<file path="config.mk">
export PLATFORM = asap7
export DESIGN_NAME = triple_vote_sequencer
export DESIGN_NICKNAME = d
export VERILOG_FILES = /design/src/rtl/triple_vote_sequencer.sv
export SDC_FILE = /design/constraint.sdc
export NUM_CORES = 1
export LEC_CHECK = 0
export BUFFER_PORTS_ARGS = -buffer_cell BUFx2_ASAP7_75t_R
export CORE_UTILIZATION = 40
export CORNER = BC
export CTS_CLUSTER_SIZE = 40
export DETAILED_ROUTE_END_ITERATION = 7
export GPL_ROUTABILITY_DRIVEN = 1
export PLACE_DENSITY_LB_ADDON = 0.05
export SLEW_MARGIN = 25
export SYNTH_ARGS = -nofsm -noshare
export SYNTH_HDL_FRONTEND = slang
export SYNTH_SLANG_ARGS = --single-unit
</file>
<file path="constraint.sdc">
# times in ps, capacitances in fF
create_clock -name clk -period 180 [get_ports clk]
set_input_delay 27 -clock clk [delete_from_list [all_inputs] [get_ports clk]]
set_output_delay 27 -clock clk [all_outputs]
set_load 2 [all_outputs]
</file>
<file path="src/rtl/triple_vote_sequencer.sv">
// Collects three vote bits per round and emits majority/unanimity flags
// through valid/ready handshakes, counting delivered majority rounds.
module triple_vote_sequencer #(
  parameter int CNT_W = 8
) (
  input  logic             clk,
  input  logic             rst,
  input  logic             in_val,
  output logic             in_rdy,
  input  logic             in_bit,
  output logic             out_val,
  input  logic             out_rdy,
  output logic             out_maj,
  output logic             out_tri,
  input  logic             clr,
  output logic [CNT_W-1:0] count
);

  typedef enum logic {
    COLLECT,
    SEND
  } state_t;

  localparam logic [CNT_W-1:0] CNT_MAX = '1;

  state_t     state;
  state_t     state_nxt;
  logic [1:0] idx;
  logic [2:0] vote;
  logic       in_hs;
  logic       out_hs;
  logic       last;

  always_ff @(posedge clk) begin
    if (rst) state <= COLLECT;
    else     state <= state_nxt;
  end

  always_comb begin
    state_nxt = state;
    in_rdy    = 1'b0;
    out_val   = 1'b0;
    unique case (state)
      COLLECT: begin
        in_rdy = 1'b1;
        if (in_val && idx == 2'd2) state_nxt = SEND;
      end
      SEND: begin
        out_val = 1'b1;
        if (out_rdy) state_nxt = COLLECT;
      end
    endcase
    in_hs  = in_val && in_rdy;
    out_hs = out_val && out_rdy;
    last   = idx == 2'd2;
  end

  // Result flags are registered so outputs never depend on in_* directly.
  always_ff @(posedge clk) begin
    if (rst) begin
      idx     <= 2'd0;
      vote    <= 3'b000;
      out_maj <= 1'b0;
      out_tri <= 1'b0;
    end else if (in_hs) begin
      vote[idx] <= in_bit;
      if (last) begin
        idx     <= 2'd0;
        out_maj <= (vote[0] & vote[1]) | (vote[0] & in_bit)
                 | (vote[1] & in_bit);
        out_tri <= vote[0] & vote[1] & in_bit;
      end else begin
        idx <= idx + 2'd1;
      end
    end
  end

  always_ff @(posedge clk) begin
    if (rst || clr) begin
      count <= '0;
    end else if (out_hs && out_maj && count != CNT_MAX) begin
      count <= count + CNT_W'(1);
    end
  end

endmodule

</file>
==> results of run 1 <==
## worst min path at each step
stage / startpoint / to / slack (ps)
3_3_place_gp: rst / idx[1] / 40
2_1_floorplan: rst / idx[1] / 22
5_1_grt: rst / out_tri / 3
6_report: rst / idx[1] / 4
3_5_place_dp: rst / idx[1] / 40
4_1_cts: rst / idx[1] / 3
## routing by layer
| metal | vias up | track usage (%) | share of wire (%) |
|---|---|---|---|
| M1 | 347 | - | - |
| M2 | 460 | 11.1 | 46 |
| M3 | 31 | 8.49 | 44 |
| M4 | 12 | 2.09 | 5.4 |
| M5 | 0 | 2.47 | 4.3 |
| M6 | 0 | 0 | 0 |
| M7 | - | 0 | 0 |
## cell usage in the layout, fill, tap and decap left out, drive strengths merged
cell	count
AND4	2
OR2	2
MAJ	1
AND3	3
NAND2	6
NOR2	5
AND2	1
DFFHQN	15
AOI21	3
INV	17
OR5	1
BUF	28
OR4	4
OA21	2
AO21	2
OA211	6
OAI21	6
OR3	9
## worst reg2reg max path, stage delays in order (launching register included)
cell and delay, ps:
DFFHQNx1 43, OR5x1 37, NOR2x1 32, OR3x1 22, AND3x1 19
## state kept, by name, summed over array words and instances, names as in the netlist
name / flops
idx: 2
out_tri: 1
vote: 2
out_maj: 1
state: 1
count: 8
## power groups by stage
stage / clock network (W) / registers, W / logic, W
after floorplan: 0 / 0.000136 / 0.0000148
after global placement: 0 / 0.000137 / 0.0000207
after detailed placement: 0 / 0.000137 / 0.0000209
after CTS: 0.0000715 / 0.000132 / 0.0000210
after global routing: 0.0000774 / 0.000132 / 0.0000218
final: 0.0000708 / 0.000132 / 0.0000209
## area by class of cell
class	instances	area (sq um)	share of cell area, %
clock buffer	4	0.292	2.14
inverter	17	0.744	5.47
multi-input combinational	53	5.29	38.9
sequential	15	4.37	32.2
tap	36	1.05	7.72
timing repair buffer	24	1.85	13.6
## stage by stage
stage               utilization (%)  worst slack (ps)  area (sq um)  std cells  total power (W)
floorplan                         -              13.0          10.5         86         0.000151
global placement               54.0              16.7          13.3        145         0.000157
detailed placement             54.0              19.2          13.3        145         0.000158
CTS                            55.1              21.9          13.6        149         0.000224
global route                   55.1              17.5          13.6        149         0.000231
finish                         55.1              21.8          13.6        149         0.000223
## kinds of logic (layout without fill, tap and decap cells)
family,count (synthesis),after routing,synth area share [%]
AO/OA/AOI/OAI,19,19,20.3
adder cells (fa/ha/maj),1,1,1.25
buffers and inverters,18,45,7.92
flip-flops,15,15,41.7
AND/OR/NAND/NOR,33,33,28.9
==> results.py, run 1 <==
metrics = {
    "run_status": {
        "run_status": "complete, no violations",
    },
    "global_routing": {
        "grt-ovfl-total": 0,
        "grt_max_degree": 10,
        "grt_pass1_vias": 799,
        "grt_pass1_wl_um": 318,
        "grt_use_total_pct": 4.89,
    },
    "setup_path": {
        "critical_path_class": "flip-flop to flip-flop",
        "cp.required_ps": 205,
        "timing.rr.start": "count[1]",
        "startpoint_type": "flip-flop",
        "reg2reg_setup_slack_ps": 22,
        "end_kind": "flip-flop",
        "cp.arrival_ps": 183,
        "path_delay_family": "simple AND/OR/NAND/NOR gates",
        "path_depth": 4,
        "slowest_delay_ps": 43,
        "worstPathMaxFanout": 9,
        "slowest_stage": "DFFHQNx1",
        "crit_end": "count[2]",
        "crit_start": "count[1]",
        "r2r-end": "count[2]",
        "reg2reg_depth": 4,
        "path_cells": "OR5x1, NOR2x1, OR3x1, AND3x1",
        "worstPathBufferInverterCount": 0,
    },
    "timing": {
        "tightest_slew_ps": 59.0,
        "hold_ws_ps": 4.36,
        "relSlewSlack_pct": 81.6,
        "min_period_ps": 158,
        "fmax_mhz": 6320,
        "hold_viol_final": 0,
        "tns_ps": 0,
        "slew_viol_final": 0,
        "post-route-period-util_pct": 87.9,
        "finalSetupViolCount": 0,
        "rsz0062_at_grt": "false",
        "fin_skew_ps": 2.47,
    },
    "cts": {
        "ctsHoldBuffers": 0,
        "clkTransAtPathRegs_ps": 19,
        "cts-htree-levels": 1,
        "cts_resized": 0,
        "cts_setup_buffers": 0,
        "cts_buffers": 3,
        "cts.sinks": 15,
        "clk_latency_ps": 32,
        "cts_tree": "done",
        "cts_root_buf": "BUFx2",
        "cts_buffer_depth": 2,
    },
    "drt": {
        "finalWirelength_um": 186,
        "wl_m4_um": 10,
        "wl_m3_um": 82,
        "drtPass1Iterations": 1,
        "viasPerCell": 5.70,
        "vias": 850,
        "wl_m2_um": 85,
        "drc": 0,
        "drtIter0Drc": 0,
        "wl_per_cell_um": 1.25,
        "drtAntennaViolNets": 0,
    },
    "final_layout": {
        "drive_gt1_share_pct": 37.2,
        "fillers": 157,
        "syn_to_final_growth_pct": 29.6,
        "diodes": 0,
        "nets": 120,
    },
    "pwr": {
        "p_switching_w": 0.0000551,
        "pwr_density_cell_nw_per_um2": 16400,
        "combPwrFrac_pct": 9.3,
        "seqPwrFrac_pct": 59.0,
        "power_leakage_nw": 8.77,
        "switching_share_pct": 24.7,
        "p_int_w": 0.000168,
        "clkPwrFrac_pct": 31.7,
        "ir_drop_mv": 6.14,
    },
    "synth": {
        "ys_types": 20,
        "synth_area_leaders": "DFFHQNx1 (42%), OR3x1 (7.5%), INVx1 (7.1%)",
        "ys_ff_latch": 15,
        "synth_top_area_share_pct": 41.7,
        "syn_avg_cell_area_sq_um": 0.122,
        "async_reset_ff_share_pct": 0,
        "syn_nets": 92,
        "synth_top_area_cell": "DFFHQNx1",
        "syn_area_sq_um": 10.5,
        "ys_seq_area_share_pct": 41.7,
        "syn_inst": 86,
        "yosys_most_used_dff": "DFFHQNx1",
        "yosys_warnings": 1,
        "synth_common_cells": "INVx1 (17), DFFHQNx1 (15), OR3x1 (9)",
        "synth.most_common_cell": "INVx1",
    },
    "placement": {
        "port_buffers": 17,
        "place.gp.congestion": 0.482,
        "dp_hpwl_um": 146,
    },
    "floorplanning": {
        "initial_core_util_pct": 42.6,
        "coreArea_sq_um": 24.7,
        "rows": 18,
        "die_w_um": 7.12,
        "fp.dieArea_sq_um": 50.7,
        "fp.dieH_um": 7.12,
        "io_pins": 18,
    },
    "min_path": {
        "whs_path_depth": 2,
        "holdCritPathClass": "input port to flip-flop",
    },
    "run": {
        "maxCapViolations": 0,
    },
}
Note: power is estimated with default switching activity, not from simulation.
==> run 2: changes to the inputs <==
- ABC_AREA: not set -> 1
==> run 2 against run 1 <==
Net effect:
- sequential cell count did not move
- sequential power about the same
- total power rose by 18%
- final cell count grew 11%
- combinational power grew 25%
- routed wire length shrank 2.2%
- design area rose by 14%
- critical path depth grew 2
- fmax increased by 1.5%
- count of clock-buffer cells in the layout unchanged
- worst hold slack better by 8.2 ps
==> results.py, run 2 <==
metrics = {
    "final_layout": {
        "final_common_cell": "BUFx2",
        "largestRegisters": "count x8, idx x2, vote x2",
        "drive_gt1_share_pct": 36.0,
        "diodes": 0,
        "final_cell_mix": "BUFx2 (20), INVx1 (19), NOR2x1 (15), DFFHQNx1 (15), AOI21x1 (11)",
        "top_register": "count",
        "largest_reg_flops": 8,
        "postLayoutCoreUtil_pct": 51.5,
        "nets": 132,
        "syn_to_final_growth_pct": 23.5,
    },
    "floorplanning": {
        "fp.dieArea_sq_um": 57.6,
        "rows": 20,
        "coreArea_sq_um": 30.0,
        "fp.dieH_um": 7.59,
        "initial_core_util_pct": 41.7,
        "io_pins": 18,
        "die_w_um": 7.59,
    },
    "global_routing": {
        "grt_pass1_wl_um": 324,
        "grt_use_total_pct": 4.43,
        "grt_max_degree": 10,
        "grt_pass1_vias": 839,
        "grt-ovfl-total": 0,
    },
    "placement": {
        "place.gp.congestion": 0.468,
        "dp_hpwl_um": 158,
        "post-place-ws_ps": 20.2,
        "port_buffers": 17,
    },
    "cts": {
        "cts_setup_buffers": 0,
        "cts.sinks": 15,
        "cts-htree-levels": 1,
        "cts_buffer_depth": 2,
        "cts_resized": 0,
        "cts_root_buf": "BUFx2",
        "clk_latency_ps": 32,
        "clkTransAtPathRegs_ps": 21,
        "cts_buffers": 3,
        "ctsHoldBuffers": 0,
        "cts_tree": "done",
    },
    "timing": {
        "tightest_slew_ps": 54.0,
        "min_period_ps": 156,
        "fmax_mhz": 6420,
        "finalSetupViolCount": 0,
        "post-route-period-util_pct": 86.6,
        "setup_ws_ps": 24.2,
        "rsz0062_at_grt": "false",
        "hold_ws_ps": 12.6,
        "hold_viol_final": 0,
        "tns_ps": 0,
        "fin_skew_ps": 2.10,
        "slew_viol_final": 0,
        "relSlewSlack_pct": 83.1,
    },
    "synth": {
        "synth_xor_area_share_pct": 3.85,
        "syn_inst": 103,
        "synth_adder_area_share_pct": 1.05,
        "yosys_most_used_dff": "DFFHQNx1",
        "synth_top_area_cell": "DFFHQNx1",
        "ys_ff_latch": 15,
        "synth_area_leaders": "DFFHQNx1 (35%), NOR2x1 (10%), AOI21x1 (10%)",
        "synth_common_cells": "INVx1 (19), DFFHQNx1 (15), NOR2x1 (15)",
        "syn_area_sq_um": 12.5,
        "ys_types": 16,
        "synth_top_area_share_pct": 35.0,
        "yosys_warnings": 1,
        "synth_compound_area_share_pct": 20.9,
        "synth.most_common_cell": "INVx1",
        "synth_comb_area_leader": "simple AND/OR/NAND/NOR gates",
        "ys_seq_area_share_pct": 35.0,
        "syn_nets": 109,
        "async_reset_ff_share_pct": 0,
        "synth-simple-area-share_pct": 32.1,
        "syn_avg_cell_area_sq_um": 0.121,
    },
    "run_status": {
        "run_status": "complete, no violations",
    },
    "drt": {
        "wl_per_cell_um": 1.10,
        "vias": 812,
        "drtAntennaViolNets": 0,
        "drc": 0,
        "wl_m3_um": 83,
        "drtIter0Drc": 1,
        "wl_m2_um": 75,
        "finalWirelength_um": 182,
        "viasPerCell": 4.92,
        "drtPass1Iterations": 2,
        "wl_m4_um": 12,
    },
    "pwr": {
        "clkPwrFrac_pct": 39.6,
        "pwr_density_cell_nw_per_um2": 17000,
        "p_switching_w": 0.0000613,
        "power_leakage_nw": 9.20,
        "combPwrFrac_pct": 9.9,
        "ir_drop_mv": 6.08,
        "switching_share_pct": 23.3,
        "seqPwrFrac_pct": 50.4,
        "p_int_w": 0.000202,
    },
    "min_path": {
        "holdCritPathClass": "input port to flip-flop",
    },
    "setup_path": {
        "cp.arrival_ps": 182,
        "critical_path_class": "flip-flop to flip-flop",
        "startpoint_type": "flip-flop",
        "cp.required_ps": 207,
        "end_kind": "flip-flop",
        "worstPathMaxFanout": 5,
    },
    "run": {
        "maxCapViolations": 0,
    },
}
==> run 2: changes by cell type after synthesis, moves of 3 or more <==
cell     change
OA211x2      -6
AOI21x1      +8
NAND2x1      +4
OR3x1        -8
OA21x2       +3
XOR2x2       +3
NOR2x2       +4
NOR2x1      +10
AND2x2       +6
OR4x1        -3
==> run 2: power groups by stage <==
stage / Combinational (W) / Sequential, W / Clock, W
after floorplan: 0.0000204 / 0.000137 / 0
after global placement: 0.0000261 / 0.000137 / 0
after detailed placement: 0.0000263 / 0.000138 / 0
after CTS: 0.0000264 / 0.000132 / 0.000106
after global routing: 0.0000275 / 0.000133 / 0.000110
final: 0.0000261 / 0.000132 / 0.000104
==> run 2: final timing paths <==
check | from | cells after the start | slack (ps) | endpoint
max | count[1] | 6 | 24 | count[3]
min | rst | 3 | 13 | vote[1]
max reg2reg | count[1] | 6 | 24 | count[3]
min reg2reg | count[7] | 1 | 42 | count[7]
==> run 2: cell families (layout without fill, tap and decap cells) <==
family                   after synthesis  in the layout
AND/OR/NAND/NOR                       41             41
AO/OA/AOI/OAI                         23             23
buffers and inverters                 20             42
flip-flops                            15             15
XOR/XNOR                               3              3
adder cells (fa/ha/maj)                1              1
==> run 2: critical path, stage by stage (launching register included) <==
cell and delay (ps):
DFFHQNx1 51, NOR2x2 19, NAND2x2 21, INVx3 8, AOI21x1 23, NOR2x1 17
NOR2x2 8
==> run 2: layer usage <==
metal | GRT usage, % | part of all wire (%) | vias to the layer above
M1 | - | - | 359
M2 | 9.03 | 41 | 416
M3 | 8.03 | 46 | 22
M4 | 2.35 | 6.6 | 15
M5 | 2.62 | 5.5 | 0
M6 | 0 | 0 | 0
M7 | 0 | 0 | -
==> run 2: area by class of cell <==
class	instances	area, sq um
Tap cell	40	1.17
Timing Repair Buffer	18	1.33
Clock buffer	4	0.452
Multi-Input combinational cell	68	7.23
Inverter	20	0.904
Sequential cell	15	4.37
Fill cell	181	14.6
==> run 2: through the flow <==
step / power [W] / instance area [sq um] / instances
floorplan: 0.000158 / 12.5 / 103
global placement: 0.000164 / 15.0 / 161
detailed placement: 0.000164 / 15.0 / 161
CTS: 0.000265 / 15.5 / 165
global route: 0.000271 / 15.5 / 165
finish: 0.000263 / 15.5 / 165
==> run 3: changes to the inputs <==
- CORE_MARGIN: not set -> 0.5
==> run 3 against run 2 <==
Net effect:
- sequential power hardly changed
- worst hold slack got worse by 0.61 ps
- sequential cell count is the same
- setup slack worse by 0.94 ps
- highest routed layer unchanged
- utilization is 0.50 points higher
- final cell count did not move
- fmax is 0.60% lower
- routed wire length down 2.7%
- global-route usage is 1.5 points higher
- total power grew 0.20%
- critical path depth did not move
==> results.py, run 3 (synthesis results as in run 2) <==
metrics = {
    "pwr": {
        "ir_drop_mv": 6.90,
        "combPwrFrac_pct": 9.9,
        "switching_share_pct": 23.5,
        "power_leakage_nw": 9.20,
        "p_int_w": 0.000202,
        "p_switching_w": 0.0000618,
        "seqPwrFrac_pct": 50.3,
        "pwr_density_cell_nw_per_um2": 17000,
        "clkPwrFrac_pct": 39.8,
    },
    "cts": {
        "cts.sinks": 15,
        "clkTransAtPathRegs_ps": 22,
        "cts_root_buf": "BUFx2",
        "clk_latency_ps": 33,
        "cts_buffer_depth": 2,
        "cts_setup_buffers": 0,
        "cts-htree-levels": 1,
        "cts_buffers": 3,
        "cts_resized": 0,
        "cts_tree": "done",
        "ctsHoldBuffers": 0,
    },
    "drt": {
        "drtPass1Iterations": 2,
        "vias": 836,
        "drtIter0Drc": 7,
        "drtAntennaViolNets": 0,
        "finalWirelength_um": 177,
        "wl_per_cell_um": 1.07,
        "viasPerCell": 5.07,
        "drc": 0,
    },
    "floorplanning": {
        "initial_core_util_pct": 42.1,
        "fp.dieArea_sq_um": 43.5,
        "coreArea_sq_um": 29.7,
        "rows": 20,
        "fp.dieH_um": 6.59,
        "die_w_um": 6.59,
        "io_pins": 18,
    },
    "timing": {
        "setup_ws_ps": 23.2,
        "fin_skew_ps": 2.57,
        "hold_viol_final": 0,
        "tightest_slew_ps": 52.9,
        "rsz0062_at_grt": "false",
        "fmax_mhz": 6380,
        "min_period_ps": 157,
        "slew_viol_final": 0,
        "post-route-period-util_pct": 87.1,
        "tns_ps": 0,
        "relSlewSlack_pct": 83.5,
        "finalSetupViolCount": 0,
    },
    "setup_path": {
        "reg2reg_depth": 6,
        "reg2reg_setup_slack_ps": 23,
        "path_delay_family": "simple AND/OR/NAND/NOR gates",
        "worstPathMaxFanout": 5,
        "path_depth": 6,
        "cp.required_ps": 207,
        "startpoint_type": "flip-flop",
        "cpMostUsedCell": "NOR2x2",
        "cp.arrival_ps": 183,
        "crit_end": "count[0]",
        "slowest_delay_ps": 51,
        "slowest_stage": "DFFHQNx1",
        "worstPathBufferInverterCount": 1,
        "timing.rr.start": "count[1]",
        "crit_start": "count[1]",
        "path_cells": "NOR2x2, NAND2x2, INVx3, AOI21x1, NOR2x1, NOR2x2",
        "critical_path_class": "flip-flop to flip-flop",
        "end_kind": "flip-flop",
        "r2r-end": "count[0]",
    },
    "final_layout": {
        "drive_gt1_share_pct": 36.0,
        "top_register": "count",
        "final_common_cell": "BUFx2",
        "nets": 132,
        "largestRegisters": "count x8, idx x2, vote x2",
        "largest_reg_flops": 8,
        "stdcell_count": 165,
        "diodes": 0,
        "final_cell_mix": "BUFx2 (20), INVx1 (19), NOR2x1 (15), DFFHQNx1 (15), AOI21x1 (11)",
        "syn_to_final_growth_pct": 23.5,
    },
    "run": {
        "maxCapViolations": 0,
    },
    "global_routing": {
        "grt_use_total_pct": 5.97,
        "grt_max_degree": 10,
        "grt_pass1_wl_um": 324,
        "grt-ovfl-total": 0,
        "grt_pass1_vias": 865,
    },
    "placement": {
        "post-place-ws_ps": 19.8,
        "port_buffers": 17,
        "place.gp.congestion": 0.481,
        "dp.cells": 161,
        "dp_hpwl_um": 146,
    },
    "run_status": {
        "run_status": "complete, no violations",
    },
    "min_path": {
        "holdCritPathClass": "input port to flip-flop",
    },
}
run 3: metal layers:
layer | vias to the layer above | GRT usage [%] | routed length (um)
M1 | 359 | - | -
M2 | 439 | 13.1 | 77
M3 | 25 | 11.2 | 83
M4 | 13 | 1.49 | 7
M5 | 0 | 3.67 | 9
M6 | 0 | 0 | 0
M7 | - | 0 | 0
run 3: through the flow:
stage	power (W)	instance area (sq um)	utilization, %	hold WS, ps
detailed placement	0.000164	15.0	50.4	42.6
CTS	0.000265	15.5	52.0	11.2
global placement	0.000164	15.0	50.4	41.9
finish	0.000263	15.5	52.0	11.9
global route	0.000271	15.5	52.0	10.5
floorplan	0.000158	12.5	-	31.9
run 3: final cells by class:
class | instances | area, sq um
Fill cell | 178 | 14.3
Clock buffer | 4 | 0.452
Timing Repair Buffer | 18 | 1.33
Multi-Input combinational cell | 68 | 7.23
Tap cell | 40 | 1.17
Inverter | 20 | 0.904
Sequential cell | 15 | 4.37
run 3: power by group through the flow:
stage | registers, W | clock network, W | logic, W
final | 0.000132 | 0.000105 | 0.0000261
after global routing | 0.000133 | 0.000111 | 0.0000274
after CTS | 0.000132 | 0.000106 | 0.0000263
after detailed placement | 0.000138 | 0 | 0.0000262
after global placement | 0.000137 | 0 | 0.0000261
after floorplan | 0.000137 | 0 | 0.0000204
run 3: worst register-to-register path: cells and delay by family, from the launching register on:
family | cells | stage delay, ps
AO/OA/AOI/OAI | 1 | 23
AND/OR/NAND/NOR | 4 | 69
flip-flops | 1 | 51
buffers and inverters | 1 | 9
run 3: worst min-delay path by stage:
stage | startpoint | to | slack [ps] | cells past startpoint
2_1_floorplan | rst | vote[0] | 32 | 2
5_1_grt | rst | vote[1] | 11 | 3
3_5_place_dp | count[7] | count[7] | 43 | 1
4_1_cts | rst | vote[1] | 11 | 3
3_3_place_gp | count[7] | count[7] | 42 | 1
6_report | rst | vote[1] | 12 | 3
